`config.mk`:
```
export PLATFORM = ihp-sg13g2
export DESIGN_NAME = clk_freq_monitor
export DESIGN_NICKNAME = d
export VERILOG_FILES = /design/src/rtl/clk_freq_monitor.sv
export SDC_FILE = /design/constraint.sdc
export NUM_CORES = 1
export LEC_CHECK = 0
export BUFFER_PORTS_ARGS = -buffer_cell sg13g2_buf_2
export CORE_ASPECT_RATIO = 1.25
export CORE_MARGIN = 24
export CORE_UTILIZATION = 55
export CTS_BUF_LIST = sg13g2_buf_8
export DETAILED_ROUTE_END_ITERATION = 6
export HOLD_SLACK_MARGIN = 0.15
export PLACE_DENSITY = 0.8
export SETUP_SLACK_MARGIN = 0.3
export SYNTH_ARGS = -nofsm -noshare
export SYNTH_HDL_FRONTEND = slang
export SYNTH_SLANG_ARGS = --single-unit
```
`constraint.sdc`:
```
create_clock -name clk -period 4.7 [get_ports clk]
set_input_delay 0.94 -clock clk [delete_from_list [all_inputs] [get_ports clk]]
set_output_delay 0.94 -clock clk [all_outputs]
set_load 0.01 [all_outputs]
```
`src/rtl/clk_freq_monitor.sv`:
```
// Counts synchronized rising edges of mon_clk_in over a GATE_CYCLES window of clk.
// Reports count, in-range and stopped verdicts each window and raises a sticky fault.
module clk_freq_monitor #(
  parameter int GATE_CYCLES = 27000,
  parameter int EXP_COUNT   = 6750,
  parameter int TOL         = 2,
  parameter int CNT_W       = 16
) (
  input  logic             clk,
  input  logic             rst_n,
  input  logic             mon_clk_in,
  input  logic             enable,
  input  logic             fault_clr,
  output logic [CNT_W-1:0] meas_count,
  output logic             meas_valid,
  output logic             in_range,
  output logic             stopped,
  output logic             fault,
  output logic             busy
);

  localparam int GW = $clog2(GATE_CYCLES);

  typedef enum logic [1:0] {IDLE, GATE, EVAL} state_t;

  state_t            state, state_nxt;
  logic              s1, s2, s3;
  logic [1:0]        prime;
  logic [GW-1:0]     gate_cnt;
  logic [CNT_W-1:0]  edge_cnt;
  logic [CNT_W-1:0]  final_cnt;
  logic              mon_edge;
  logic signed [CNT_W:0] diff;
  logic [CNT_W:0]    mag;
  logic              verdict;
  logic              load_gate;
  logic              eval_load;
  logic              fault_set;

  assign mon_edge = s2 & ~s3;

  // Count that includes an edge seen in the current cycle, saturating at all-ones.
  always_comb begin
    final_cnt = edge_cnt;
    if (mon_edge && !(&edge_cnt))
      final_cnt = edge_cnt + 1'b1;
    diff    = $signed({1'b0, final_cnt}) - $signed((CNT_W+1)'(EXP_COUNT));
    mag     = diff[CNT_W] ? $unsigned(-diff) : $unsigned(diff);
    verdict = (mag <= (CNT_W+1)'(TOL)) && !(&final_cnt);
  end

  always_ff @(posedge clk) begin
    if (!rst_n)
      state <= IDLE;
    else
      state <= state_nxt;
  end

  always_comb begin
    state_nxt = state;
    case (state)
      IDLE:    if (enable && prime == 2'd3) state_nxt = GATE;
      GATE:    if (!enable) state_nxt = IDLE;
               else if (gate_cnt == '0) state_nxt = EVAL;
      EVAL:    state_nxt = enable ? GATE : IDLE;
      default: state_nxt = IDLE;
    endcase
  end

  always_comb begin
    load_gate = (state != GATE) && (state_nxt == GATE);
    eval_load = (state == GATE) && (state_nxt == EVAL);
    busy      = (state != IDLE);
    // A failing verdict also blocks a clear arriving during the EVAL cycle itself.
    fault_set = (eval_load && !verdict) || (state == EVAL && !in_range);
  end

  always_ff @(posedge clk) begin
    if (!rst_n) begin
      s1         <= 1'b0;
      s2         <= 1'b0;
      s3         <= 1'b0;
      prime      <= 2'd0;
      gate_cnt   <= '0;
      edge_cnt   <= '0;
      meas_count <= '0;
      meas_valid <= 1'b0;
      in_range   <= 1'b0;
      stopped    <= 1'b0;
      fault      <= 1'b0;
    end else begin
      s1 <= mon_clk_in;
      s2 <= s1;
      s3 <= s2;
      if (prime != 2'd3)
        prime <= prime + 1'b1;

      if (load_gate)
        gate_cnt <= GW'(GATE_CYCLES - 1);
      else if (state == GATE && gate_cnt != '0)
        gate_cnt <= gate_cnt - 1'b1;

      if (state == GATE)
        edge_cnt <= final_cnt;
      else
        edge_cnt <= '0;

      meas_valid <= eval_load;
      if (eval_load) begin
        meas_count <= final_cnt;
        in_range   <= verdict;
        stopped    <= (final_cnt == '0);
      end

      if (fault_set)
        fault <= 1'b1;
      else if (fault_clr)
        fault <= 1'b0;
    end
  end

endmodule
```
; ---- After elaboration in Yosys (flattened, before gate mapping)
; Cells that the tools add are included.
[op_classes]
magnitude_cmp = 1
muxes = 11
bitwise_logic = 3
n_reduce_logical = 24
n_addsub = 5
n_eq_ne = 7
[op_table]
columns = operator, n
row1 = $reduce_and 16->1, 2
row2 = $mux 15, 2
row3 = $le 17x2->1 const B, 1
row4 = $mux 17, 1
row5 = $neg 17->17, 1
row6 = $sub 16x13->17 const B, 1
row7 = $add 16x1->16 const B, 1
row8 = $logic_not 16->1, 1
row9 = $mux 16, 1
row10 = $logic_not 15->1, 1
row11 = $reduce_bool 15->1, 1
row12 = $sub 15x1->15 const B, 1
row13 = $logic_and 1x1->1, 8
row14 = $eq 2x2->1 const B, 3
row15 = $mux 2, 3
row16 = $pmux 2 s3, 1
row17 = $reduce_bool 2->1, 3
row18 = $eq 2x1->1 const B, 2
row19 = $logic_not 1->1, 4
row20 = $mux 1, 3
row21 = $add 2x1->2 const B, 1
row22 = $logic_not 2->1, 1
row23 = $ne 2x1->1 const B, 1
row24 = $ne 2x2->1 const B, 1
row25 = other kinds (5), 6
[totals]
elab_cells = 64
reg_bits = 58
in_bits = 5
out_inout_bits = 21

; ---- Depth between registers and ports, before layout
; Gate-level depths: netlist of run 1.
[logic_depth]
word_depth = 13
mapped_depth = 13
ltp_nobuf = 10

; ---- Least setup slack after synthesis of run 1
; No wires, ideal clock.
[synth_timing]
kind = register -> register
startpoint = register edge_cnt[1]
endpoint = register fault
period_less_slack_ns = 2.151
t_required_ns = 4.577
setup_slack_ns = 2.549
n_path_buf = 1
path_stages_with_launch = 12
t_arrival_ns = 2.029
setup_ns = 0.123
cell_sequence = dfrbpq_1 -> buf_8 -> nand4_1 -> nor4_2 -> nand3_1 -> xnor2_1 -> a221oi_1 -> nor2b_2 -> xnor2_1 -> a221oi_1 -> and4_1 -> a21oi_1
[synth_via]
elab_chain_len = 13
word_cells_on_any_way = 17
cone_classes = 3 x add/sub / 1 x order compare / 3 x mux / 10 x reduce/logical
[synth_rtl]
columns = element, line_no
row1 = "start, declared", 30  ; logic [CNT_W-1:0] edge_cnt;
row2 = "start signal, assigned", 104  ; edge_cnt <= final_cnt;
row3 = "parallel branches: the longest is 3 deep, another holds $add 16x1->16", --
row4 = $mux 16 *, 45  ; if (mon_edge && !(&edge_cnt))
row5 = $sub 16x13->17, 47  ; diff = $signed({1'b0, final_cnt}) - $signed((CNT_W+1)'(EXP_COUNT));
row6 = $neg 17->17, 48  ; mag = diff[CNT_W] ? $unsigned(-diff) : $unsigned(diff);
row7 = $mux 17, 48
row8 = $le 17x2->1, 49  ; verdict = (mag <= (CNT_W+1)'(TOL)) && !(&final_cnt);
row9 = $logic_and 1x1->1 *, 49
row10 = $logic_not 1->1 *, 75  ; fault_set = (eval_load && !verdict) || (state == EVAL && !in_range);
row11 = $logic_and 1x1->1 *, 75
row12 = $logic_or 1x1->1 *, 75
row13 = $mux 1 / $reduce_bool 2->1 (equally long branches), --
row14 = "end signal, assigned", 90  ; fault <= 1'b0;
row15 = "end signal, assigned", 116  ; fault <= 1'b1;
row16 = "end signal, assigned", 118  ; fault <= 1'b0;
row17 = "end, declared", 18  ; output logic fault,
; Every way passes the cells marked *.
; A chain may end at the register's enable or synchronous reset.

; ---- Worst setup path after layout of run 1
[layout_timing]
startpoint = register edge_cnt[1]
endpoint = register in_range
[layout_via]
elab_chain_len = 9
word_cells_on_any_way = 12
cone_classes = 3 x add/sub / 1 x order compare / 2 x mux / 6 x reduce/logical
[layout_rtl]
columns = element, line_no
row1 = "parallel branches: the longest is 3 deep, another holds $add 16x1->16", --
row2 = $mux 16 *, 45
row3 = $sub 16x13->17, 47
row4 = $neg 17->17, 48
row5 = $mux 17, 48
row6 = $le 17x2->1, 49
row7 = $logic_and 1x1->1 *, 49
row8 = "end signal, assigned", 111  ; in_range <= verdict;
row9 = "end, declared", 16  ; output logic in_range,
; Marked as above.

==> reports/results.txt, run 1 <==
clk buf depth: 2
r2r setup slk: 2040 ps
endpoints failing hold: 0
H-tree levels: 4
Starting Density: 57.04%
pins over their fanout limit: 1
RSZ-0062 raised after global routing: false
cell count after synthesis: 403
post-DP HPWL: 8922 um
final non-filler cell area: 7134 um^2
CP bufs+invs: 0
Mapped Area: 6085 um^2
slew margin rel.: 83.12%
CTS tree: built
Slew @ Worst Pin: 423.3 ps
# IOs: 26
Static Leak: 249.0 nW
peak per-stage delay on the critical path: 370 ps
1st-pass router iterations: 4
hold crit path type: flip-flop to flip-flop
# rows: 30
clk sink count: 57
Tapcell Cnt: 0
initial antenna violation count: 0
Worst-path clk slew: 30 ps
hold_sp: s1$_SDFF_PN0_
first-pass GRT wire length: 19170 um
via density per instance: 6.201
gp weighted congestion: 0.5201
Area after DPL: 6695 um^2
CP required: 4790 ps
Max Fclk: 375.6 MHz
final worst path period share: 56.65%
max_cap viols: 0
fraction of layout instances using a drive strength above 1: 8.876%
fin nets: 507
Die Ht: 165.6 um
Metal4 Wirelength: 647 um
violated checks: fanout limit
Metal2 WL: 6402 um
DIE WIDTH: 142.1 um
most frequent cells in the layout: dfrbpq_1 (57), tiehi (57), nor2_1 (51)
Clock Skews: 3.026 ps
crit path kind: flip-flop to flip-flop
number of placed cells counting well taps: 483
core area: 10670 um^2
IO Port Bufs: 25
largest cells by area after synthesis: dfrbpq_1 (46%), a21oi_1 (6.6%), nor2_1 (6.1%), nand2_1 (4.3%), o21ai_1 (4.0%)
vias: 3144
CP startpoint kind: flip-flop
final slew viol count: 0
vias in the first global route: 3067
Final min period: 2663 ps
syn_area_per_cell: 15.10 um^2
critical path's slowest cell: a221oi_1
Remaining DRCs: 0
share of the yosys chip area belonging to registers: 45.89%
WP data arrival: 2750 ps
Synth area leader: dfrbpq_1
critical path fanouts, max: 8
status: complete, but fails checks
Post-Layout Cell Count: 507
setup violators final: 0
Netlist cell types: 31
DRT iter0 DRCs: 275
cell family contributing the most delay on the critical path: simple AND/OR/NAND/NOR gates
Final Util: 66.87%
antenna-violating nets left: 0
PwrDens: 156.2 nW/um^2
Metal3 Wirelength: 4545 um
pin count of the biggest net entering global routing: 17
post_cts resized: 0
peak supply drop: 2.003 mV
post-synthesis sequential element count: 57
ant diodes: 0
Total Wirelength: 11600 um
Area growth syn-to-layout: 17.23%
share of the synthesized area in the top cell type: 45.89%
CTS Buf Count: 17
clock latency on the worst-skew pair: 220 ps
launch point of the worst reg-to-reg path: edge_cnt[1]$_SDFF_PN0_
cts-stage hold buffer count: 0
CP endpoint kind: flip-flop
GRT Residual Overflow: 0
wire per inst: 22.87 um
GRT Overall Usage: 7.166%
Power, Total: 0.001114 W
post-CTS setup buffers: 0
crit path launch: edge_cnt[1]$_SDFF_PN0_
die area: 23530 um^2
cells along the critical path: nand4_1 > nor4_2 > nand3_1 > xnor2_1 > a221oi_1 > nor2b_2 > xnor2_1 > a221oi_1 > nand4_1 > o21ai_1
Yosys warnings: 1
root buffer cell: buf_8
Post-Route Setup TNS: 0 ps
## cell usage after synthesis
library cell  instances
dfrbpq_1             57
a21o_1                5
inv_1                13
nand2_1              36
a21oi_1              44
or3_2                 1
nor2_1               51
nand3_1               9
nor2b_2               1
xnor2_1              14
a221oi_1              9
or2_1                 7
nand3b_1              3
buf_8                 1
xor2_1                8
nor4_1               10
nand4_1              10
and4_1                4
mux2_1                3
nor2b_1              11
tiehi                 1
nand2b_1             10
or4_1                 3
or3_1                 4
o21ai_1              27
and3_1                9
buf_1                16
nor4_2                1
and2_1               18
a22oi_1               4
nor3_1               13
## power by group
group          internal, W   total, W  switching [W]
sequential        0.000668   0.000672     0.00000434
clock             0.000267   0.000413       0.000146
combinational    0.0000101  0.0000289      0.0000188
total             0.000945    0.00111       0.000169
## sequential cells by signal, summed over array words and instances, names as in the netlist
register and cells:
s3 1, in_range 1, meas_count 16, stopped 1
s1 1, s2 1, prime 2, gate_cnt 15
state 2, fault 1, edge_cnt 16
## kinds of logic after synthesis
kind of cell           count (synthesis)  synth area share, %
flip-flops                            57                45.89
other                                  1               0.1193
AND/OR/NAND/NOR                      201                29.91
AO/OA/AOI/OAI                         89                14.49
buffers and inverters                 30                3.459
multiplexers                           3               0.8945
XOR/XNOR                              22                5.248
## routing by layer
metal   track usage, %  share of wire (%)  vias to the layer above
Metal1               -                  -                     1603
Metal2           19.46                 55                     1419
Metal3           9.888                 39                      122
Metal4          0.3044                5.6                        0
Metal5               0                  0                        -
## worst paths after layout
check	cells past startpoint	end
max	10	in_range$_SDFFE_PN0P_
min reg2reg	1	s2$_SDFF_PN0_
max reg2reg	10	in_range$_SDFFE_PN0P_
min	1	s2$_SDFF_PN0_
## cell type report
type / count / area, um^2
multi-input combinational: 315 / 3075
clock inverter: 7 / 38.10
clock buffer: 17 / 401.0
fill: 556 / 3534
tie: 57 / 413.7
sequential: 57 / 2792
timing repair buffer: 41 / 342.9
inverter: 13 / 70.76
## stage by stage
step                      setup WS [ps]  hold WS, ps
final                              2037        275.4
after CTS                          2115        278.7
after floorplan                    2549        249.0
after global placement             2278        257.4
after global routing               1824        296.3
after detailed placement           2126        271.2
(Power assumes the default switching activity.)
==> run 2: changes to the inputs <==
Clock period 4.7 ns to 2.69 ns, I/O delays scaled along.
==> run 2 against run 1 <==
  * The flow still finishes with violations (fanout limit)
  * Largest power group unchanged
  * Power up 74%
  * Worst hold slack better by 3.7 ps
  * Clock power is 73% higher
  * Cell count up 2.0%
==> reports/results.txt, run 2 (same netlist as run 1, synthesis figures left out) <==
ant diodes: 0 (unchanged)
via density per instance: 6.201 (about the same)
DIE WIDTH: 142.1 um (unchanged)
first-pass GRT wire length: 19170 um (unchanged)
hold path depth: 1 (unchanged)
gp weighted congestion: 0.5212 (was 0.5201)
most used routing layer: Metal2 (unchanged)
Remaining DRCs: 0 (unchanged)
core area: 10670 um^2 (unchanged)
GRT Metal4 Usage: 0.4756% (was 0.3044%)
post-DP HPWL: 9201 um (was 8922 um)
setup violators final: 0 (unchanged)
max_cap viols: 0 (unchanged)
# IOs: 26 (unchanged)
# rows: 30 (unchanged)
combinational group share of total power: 2.6% (about the same)
violated checks: fanout limit (unchanged)
Pint: 0.001651 W (was 0.0009446 W)
hold crit path type: flip-flop to flip-flop (unchanged)
most common cell after layout, fill and taps aside: tiehi
RSZ-0062 raised after global routing: false (unchanged)
Register Area: 2794 um^2 (was 2792 um^2)
peak supply drop: 2.240 mV (was 2.003 mV)
Net Sw Frac: 15.01% (was 15.21%)
Die Ht: 165.6 um (unchanged)
H-tree levels: 4 (unchanged)
R2R cell count: 11 (was 10)
Slew @ Worst Pin: 436.1 ps (was 423.3 ps)
Final min period: 2305 ps (was 2663 ps)
Total Wirelength: 12070 um (was 11600 um)
clock latency on the worst-skew pair: 220 ps (about the same)
critical path fanouts, max: 8 (unchanged)
final worst path period share: 85.69% (was 56.65%)
reg2reg end: in_range$_SDFFE_PN0P_ (unchanged)
Post-Route Setup TNS: 0 ps (unchanged)
Max Fclk: 433.8 MHz (was 375.6 MHz)
r2r setup slk: 390 ps (was 2040 ps)
final non-filler cell area: 7218 um^2 (was 7134 um^2)
GRT Residual Overflow: 0 (unchanged)
Metal2 GRT Util: 19.82% (was 19.46%)
WP data arrival: 2400 ps (was 2750 ps)
Clock Skews: 4.382 ps (was 3.026 ps)
crit path launch: edge_cnt[15]$_SDFF_PN0_ (was edge_cnt[1]$_SDFF_PN0_)
CP required: 2780 ps (was 4790 ps)
status: complete, but fails checks (unchanged)
number of placed cells counting well taps: 487 (was 483)
Worst-path clk slew: 30 ps (about the same)
endpoints failing hold: 0 (unchanged)
DRT iter0 DRCs: 337 (was 275)
crit path kind: flip-flop to flip-flop (unchanged)
sequential fraction of design power: 60.5% (was 60.3%)
launch point of the worst reg-to-reg path: edge_cnt[15]$_SDFF_PN0_ (was edge_cnt[1]$_SDFF_PN0_)
CTS tree: built (unchanged)
fin nets: 517 (was 507)
Post-Layout Cell Count: 517 (was 507)
pins over their fanout limit: 1 (unchanged)
CTS Buf Count: 17 (unchanged)
initial antenna violation count: 0 (unchanged)
wire per inst: 23.35 um (was 22.87 um)
area of the multi-input gates: 3077 um^2 (was 3075 um^2)
fraction of layout instances using a drive strength above 1: 9.284% (was 8.876%)
clk buf depth: 2 (unchanged)
antenna-violating nets left: 0 (unchanged)
slew margin rel.: 82.61% (was 83.12%)
CP startpoint kind: flip-flop (unchanged)
# fillers: 547 (was 556)
biggest regs: edge_cnt: 16 flops, meas_count: 16 flops, gate_cnt: 15 flops (unchanged)
CP endpoint: in_range$_SDFFE_PN0P_ (unchanged)
clock share of power: 36.9% (was 37.1%)
Area after DPL: 6724 um^2 (was 6695 um^2)
clk sink count: 57 (unchanged)
Area growth syn-to-layout: 18.60% (was 17.23%)
vias in the first global route: 3007 (was 3067)
GRT Overall Usage: 7.242% (was 7.166%)
1st-pass router iterations: 4 (unchanged)
final slew viol count: 0 (unchanged)
most frequent cells in the layout: tiehi (57), dfrbpq_1 (56), nor2_1 (51) (was dfrbpq_1 (57), tiehi (57), nor2_1 (51))
vias: 3206 (was 3144)
switching pwr: 0.0002915 W (was 0.0001695 W)
root buffer cell: buf_8 (unchanged)
IO Port Bufs: 25 (unchanged)
pin count of the biggest net entering global routing: 17 (unchanged)
die area: 23530 um^2 (unchanged)
Static Leak: 246.9 nW (was 249.0 nW)
CP endpoint kind: flip-flop (unchanged)
Starting Density: 57.04% (unchanged)
Tapcell Cnt: 0 (unchanged)
Final Util: 67.65% (was 66.87%)
GR Layer Usage Metal3: 9.736% (was 9.888%)
PwrDens: 269.1 nW/um^2 (was 156.2 nW/um^2)
run 2: final cells by class:
cell class | count | share of cell area (%)
inverter | 13 | 0.9804
clock buffer | 17 | 5.556
timing repair buffer | 51 | 5.857
clock inverter | 7 | 0.5279
multi-input combinational | 315 | 42.63
sequential | 57 | 38.71
tie | 57 | 5.732
run 2: worst max-delay path, cell delays in order, from the launching register on:
cell and delay (ps):
dfrbpq_1 260, nand4_1 250, o21ai_1 250, or3_1 170, o21ai_1 190, a221oi_1 300
buf_1 150, nand2b_1 120, nor4_1 80, a221oi_1 150, nand4_1 170, o21ai_1 100
run 2: metal layers:
layer | vias to the layer above | wire, um
Metal5 | - | 0
Metal1 | 1618 | -
Metal3 | 139 | 4554
Metal2 | 1449 | 6754
Metal4 | 0 | 762
run 2: how the worst min path moves through the flow:
stage                  start            end  slack, ps
6_report       s1$_SDFF_PN0_  s2$_SDFF_PN0_        280
3_3_place_gp   s1$_SDFF_PN0_  s2$_SDFF_PN0_        270
4_1_cts        s1$_SDFF_PN0_  s2$_SDFF_PN0_        290
2_1_floorplan  s1$_SDFF_PN0_  s2$_SDFF_PN0_        250
3_5_place_dp   s1$_SDFF_PN0_  s2$_SDFF_PN0_        270
5_1_grt        s1$_SDFF_PN0_  s2$_SDFF_PN0_        280
run 2: power by group through the flow:
stage          clock, W  sequential [W]  combinational (W)
2_1_floorplan         0         0.00118          0.0000369
3_3_place_gp          0         0.00118          0.0000484
3_5_place_dp          0         0.00118          0.0000493
4_1_cts        0.000728         0.00117          0.0000498
5_1_grt        0.000766         0.00118          0.0000589
6_report       0.000716         0.00117          0.0000512
run 2: repair_timing:
action / 4_1_cts / 5_1_grt
hold buffers: 0 / 0
pin swaps: 1 / 3
resized for setup: 0 / 2
setup endpoints to repair: 2 / 2
setup buffers: 1 / 5
endpoints found under the hold margin: 0 / 0
cloned: 0 / 0
run 2: stage by stage:
stage          setup slack, ps  hold slack (ps)  power [W]
3_5_place_dp             253.8            272.2   0.001234
5_1_grt                  321.4            283.9   0.002001
6_report                 385.0            279.1   0.001942
2_1_floorplan            538.7            249.0   0.001219
4_1_cts                  366.2            286.9   0.001952
3_3_place_gp             386.0            268.4   0.001232
==> run 3: changes to the inputs <==
Settings changed: CORE_ASPECT_RATIO 1.25 to 1.5.
==> run 3 against run 2 <==
  * The run still ends with fanout limit unresolved
  * First-iteration DRC count fell by 33%
  * Sequential power barely moved
  * Die area rose by 0.62%
  * Worst hold slack got worse by 6.1 ps
  * Non-clock buffer count fell by 3
  * Maximum frequency rose by 1.7%
  * Combinational power fell by 1%
  * Register-to-register slack improved by 40 ps
  * Critical path depth rose by 2
  * Via count barely moved
  * Critical path type unchanged
  * Largest cell class unchanged
==> reports/results.txt, run 3 (same netlist as run 1, synthesis figures left out) <==
most common cell after layout, fill and taps aside: tiehi (unchanged)
RSZ-0062 raised after global routing: false (unchanged)
Metal4 Wirelength: 1144 um (was 762 um)
most frequent cells in the layout: tiehi (57), dfrbpq_1 (56), nor2_1 (51) (unchanged)
post-DP HPWL: 9327 um (was 9201 um)
Max Fclk: 441.2 MHz (was 433.8 MHz)
die area: 23670 um^2 (was 23530 um^2)
top sig layer: Metal4 (unchanged)
R2R cell count: 13 (was 11)
Clock Skews: 6.433 ps (was 4.382 ps)
Static Leak: 246.8 nW (was 246.9 nW)
clk sink count: 57 (unchanged)
wire per inst: 23.38 um (was 23.35 um)
final slew viol count: 0 (unchanged)
setup violators final: 0 (unchanged)
# IOs: 26 (unchanged)
max_cap viols: 0 (unchanged)
H-tree levels: 4 (unchanged)
1st-pass router iterations: 4 (unchanged)
peak supply drop: 2.286 mV (was 2.240 mV)
CTS tree: built (unchanged)
status: complete, but fails checks (unchanged)
WP data arrival: 2370 ps (was 2400 ps)
root buffer cell: buf_8 (unchanged)
Metal2 WL: 6497 um (was 6754 um)
gp weighted congestion: 0.5742 (was 0.5212)
initial antenna violation count: 0 (unchanged)
number of placed cells counting well taps: 486 (was 487)
ant diodes: 0 (unchanged)
Remaining DRCs: 0 (unchanged)
vias in the first global route: 3163 (was 3007)
Tapcell Cnt: 0 (unchanged)
CP startpoint kind: flip-flop (unchanged)
clk buf depth: 2 (unchanged)
Metal3 Wirelength: 4373 um (was 4554 um)
Slew @ Worst Pin: 418.5 ps (was 436.1 ps)
pins over their fanout limit: 1 (unchanged)
CP required: 2790 ps (was 2780 ps)
DRT iter0 DRCs: 226 (was 337)
PwrDens: 270.4 nW/um^2 (was 269.1 nW/um^2)
clock latency on the worst-skew pair: 230 ps (was 220 ps)
DIE WIDTH: 133.9 um (was 142.1 um)
CP endpoint kind: flip-flop (unchanged)
Die Ht: 176.8 um (was 165.6 um)
first-pass GRT wire length: 19250 um (was 19170 um)
Final Util: 67.57% (was 67.65%)
fin nets: 514 (was 517)
endpoints failing hold: 0 (unchanged)
# rows: 33 (was 30)
Post-Layout Cell Count: 514 (was 517)
hold crit path type: flip-flop to flip-flop (unchanged)
Starting Density: 57.10% (was 57.04%)
crit path kind: flip-flop to flip-flop (unchanged)
Total Wirelength: 12020 um (was 12070 um)
antenna-violating nets left: 0 (unchanged)
pin count of the biggest net entering global routing: 17 (unchanged)
Worst-path clk slew: 30 ps (about the same)
# fillers: 545 (was 547)
fraction of layout instances using a drive strength above 1: 9.922% (was 9.284%)
Post-Route Setup TNS: 0 ps (unchanged)
GRT Residual Overflow: 0 (unchanged)
core area: 10660 um^2 (was 10670 um^2)
Area growth syn-to-layout: 18.34% (was 18.60%)
hold path depth: 1 (unchanged)
GRT Overall Usage: 7.323% (was 7.242%)
IO Port Bufs: 25 (unchanged)
Final min period: 2266 ps (was 2305 ps)
critical path fanouts, max: 8 (unchanged)
CTS Buf Count: 17 (unchanged)
final worst path period share: 84.26% (was 85.69%)
vias: 3204 (was 3206)
via density per instance: 6.233 (was 6.201)
biggest regs: edge_cnt: 16 flops, meas_count: 16 flops, gate_cnt: 15 flops (unchanged)
slew margin rel.: 83.31% (was 82.61%)
violated checks: fanout limit (unchanged)
[run 3: cell count changes in the layout (fill, tap and decap cells not counted)]
cell,before,now
buf_1,25,20
mux2_1,3,2
buf_2,25,27
mux2_2,0,1
[run 3: final timing paths]
kind | from | end | slack (ps)
worst min register to register | s1$_SDFF_PN0_ | s2$_SDFF_PN0_ | 270
worst max-delay path | edge_cnt[3]$_SDFF_PN0_ | in_range$_SDFFE_PN0P_ | 420
worst min-delay path | s1$_SDFF_PN0_ | s2$_SDFF_PN0_ | 270
worst max register to register | edge_cnt[3]$_SDFF_PN0_ | in_range$_SDFFE_PN0P_ | 420
[run 3: timing repair]
item / CTS / global route
hold buffers: 0 / 0
setup buffers: 2 / 2
endpoints found under the setup margin: 2 / 2
gates resized for setup: 0 / 4
pin swaps: 1 / 2
[run 3: worst max-delay path, stage by stage, from the launching register on]
cell and delay (ps):
dfrbpq_1 240, nand4_1 140, buf_2 130, buf_4 80, or3_2 170, o21ai_1 210
a21o_2 230, a221oi_1 160, buf_1 130, nand3b_1 140, o21ai_1 140, and3_1 150
nand4_1 120, o21ai_1 110
[run 3: cell type report]
| cell class | instances | area (um^2) | area share (%) |
|---|---|---|---|
| inverter | 13 | 70.76 | 0.9826 |
| timing repair buffer | 48 | 404.6 | 5.619 |
| sequential | 57 | 2794 | 38.80 |
| multi-input combinational | 315 | 3079 | 42.76 |
| tie | 57 | 413.7 | 5.745 |
| clock buffer | 17 | 401.0 | 5.568 |
| clock inverter | 7 | 38.10 | 0.5291 |
[run 3: per-layer routing]
layer | vias to the layer above | GRT usage (%)
Metal3 | 148 | 9.470
Metal1 | 1620 | -
Metal5 | - | 0
Metal2 | 1436 | 20.26
Metal4 | 0 | 0.9173
[run 3: per-stage QoR]
step                worst slack [ps]  hold slack (ps)  total power, W  area, um^2
detailed placement             254.8            267.5        0.001233        6717
CTS                            358.0            278.1        0.001957        7180
floorplan                      538.7            249.0        0.001219        6492
finish                         423.5            273.0        0.001947        7201
global placement               374.9            260.8        0.001232        6717
global route                   284.6            291.9        0.002002        7201
[run 3: report_power, final]
part | switching (W) | internal, W | total, W
combinational | 0.0000328 | 0.0000177 | 0.0000506
clock | 0.000256 | 0.000466 | 0.000722
sequential | 0.00000762 | 0.00117 | 0.00117
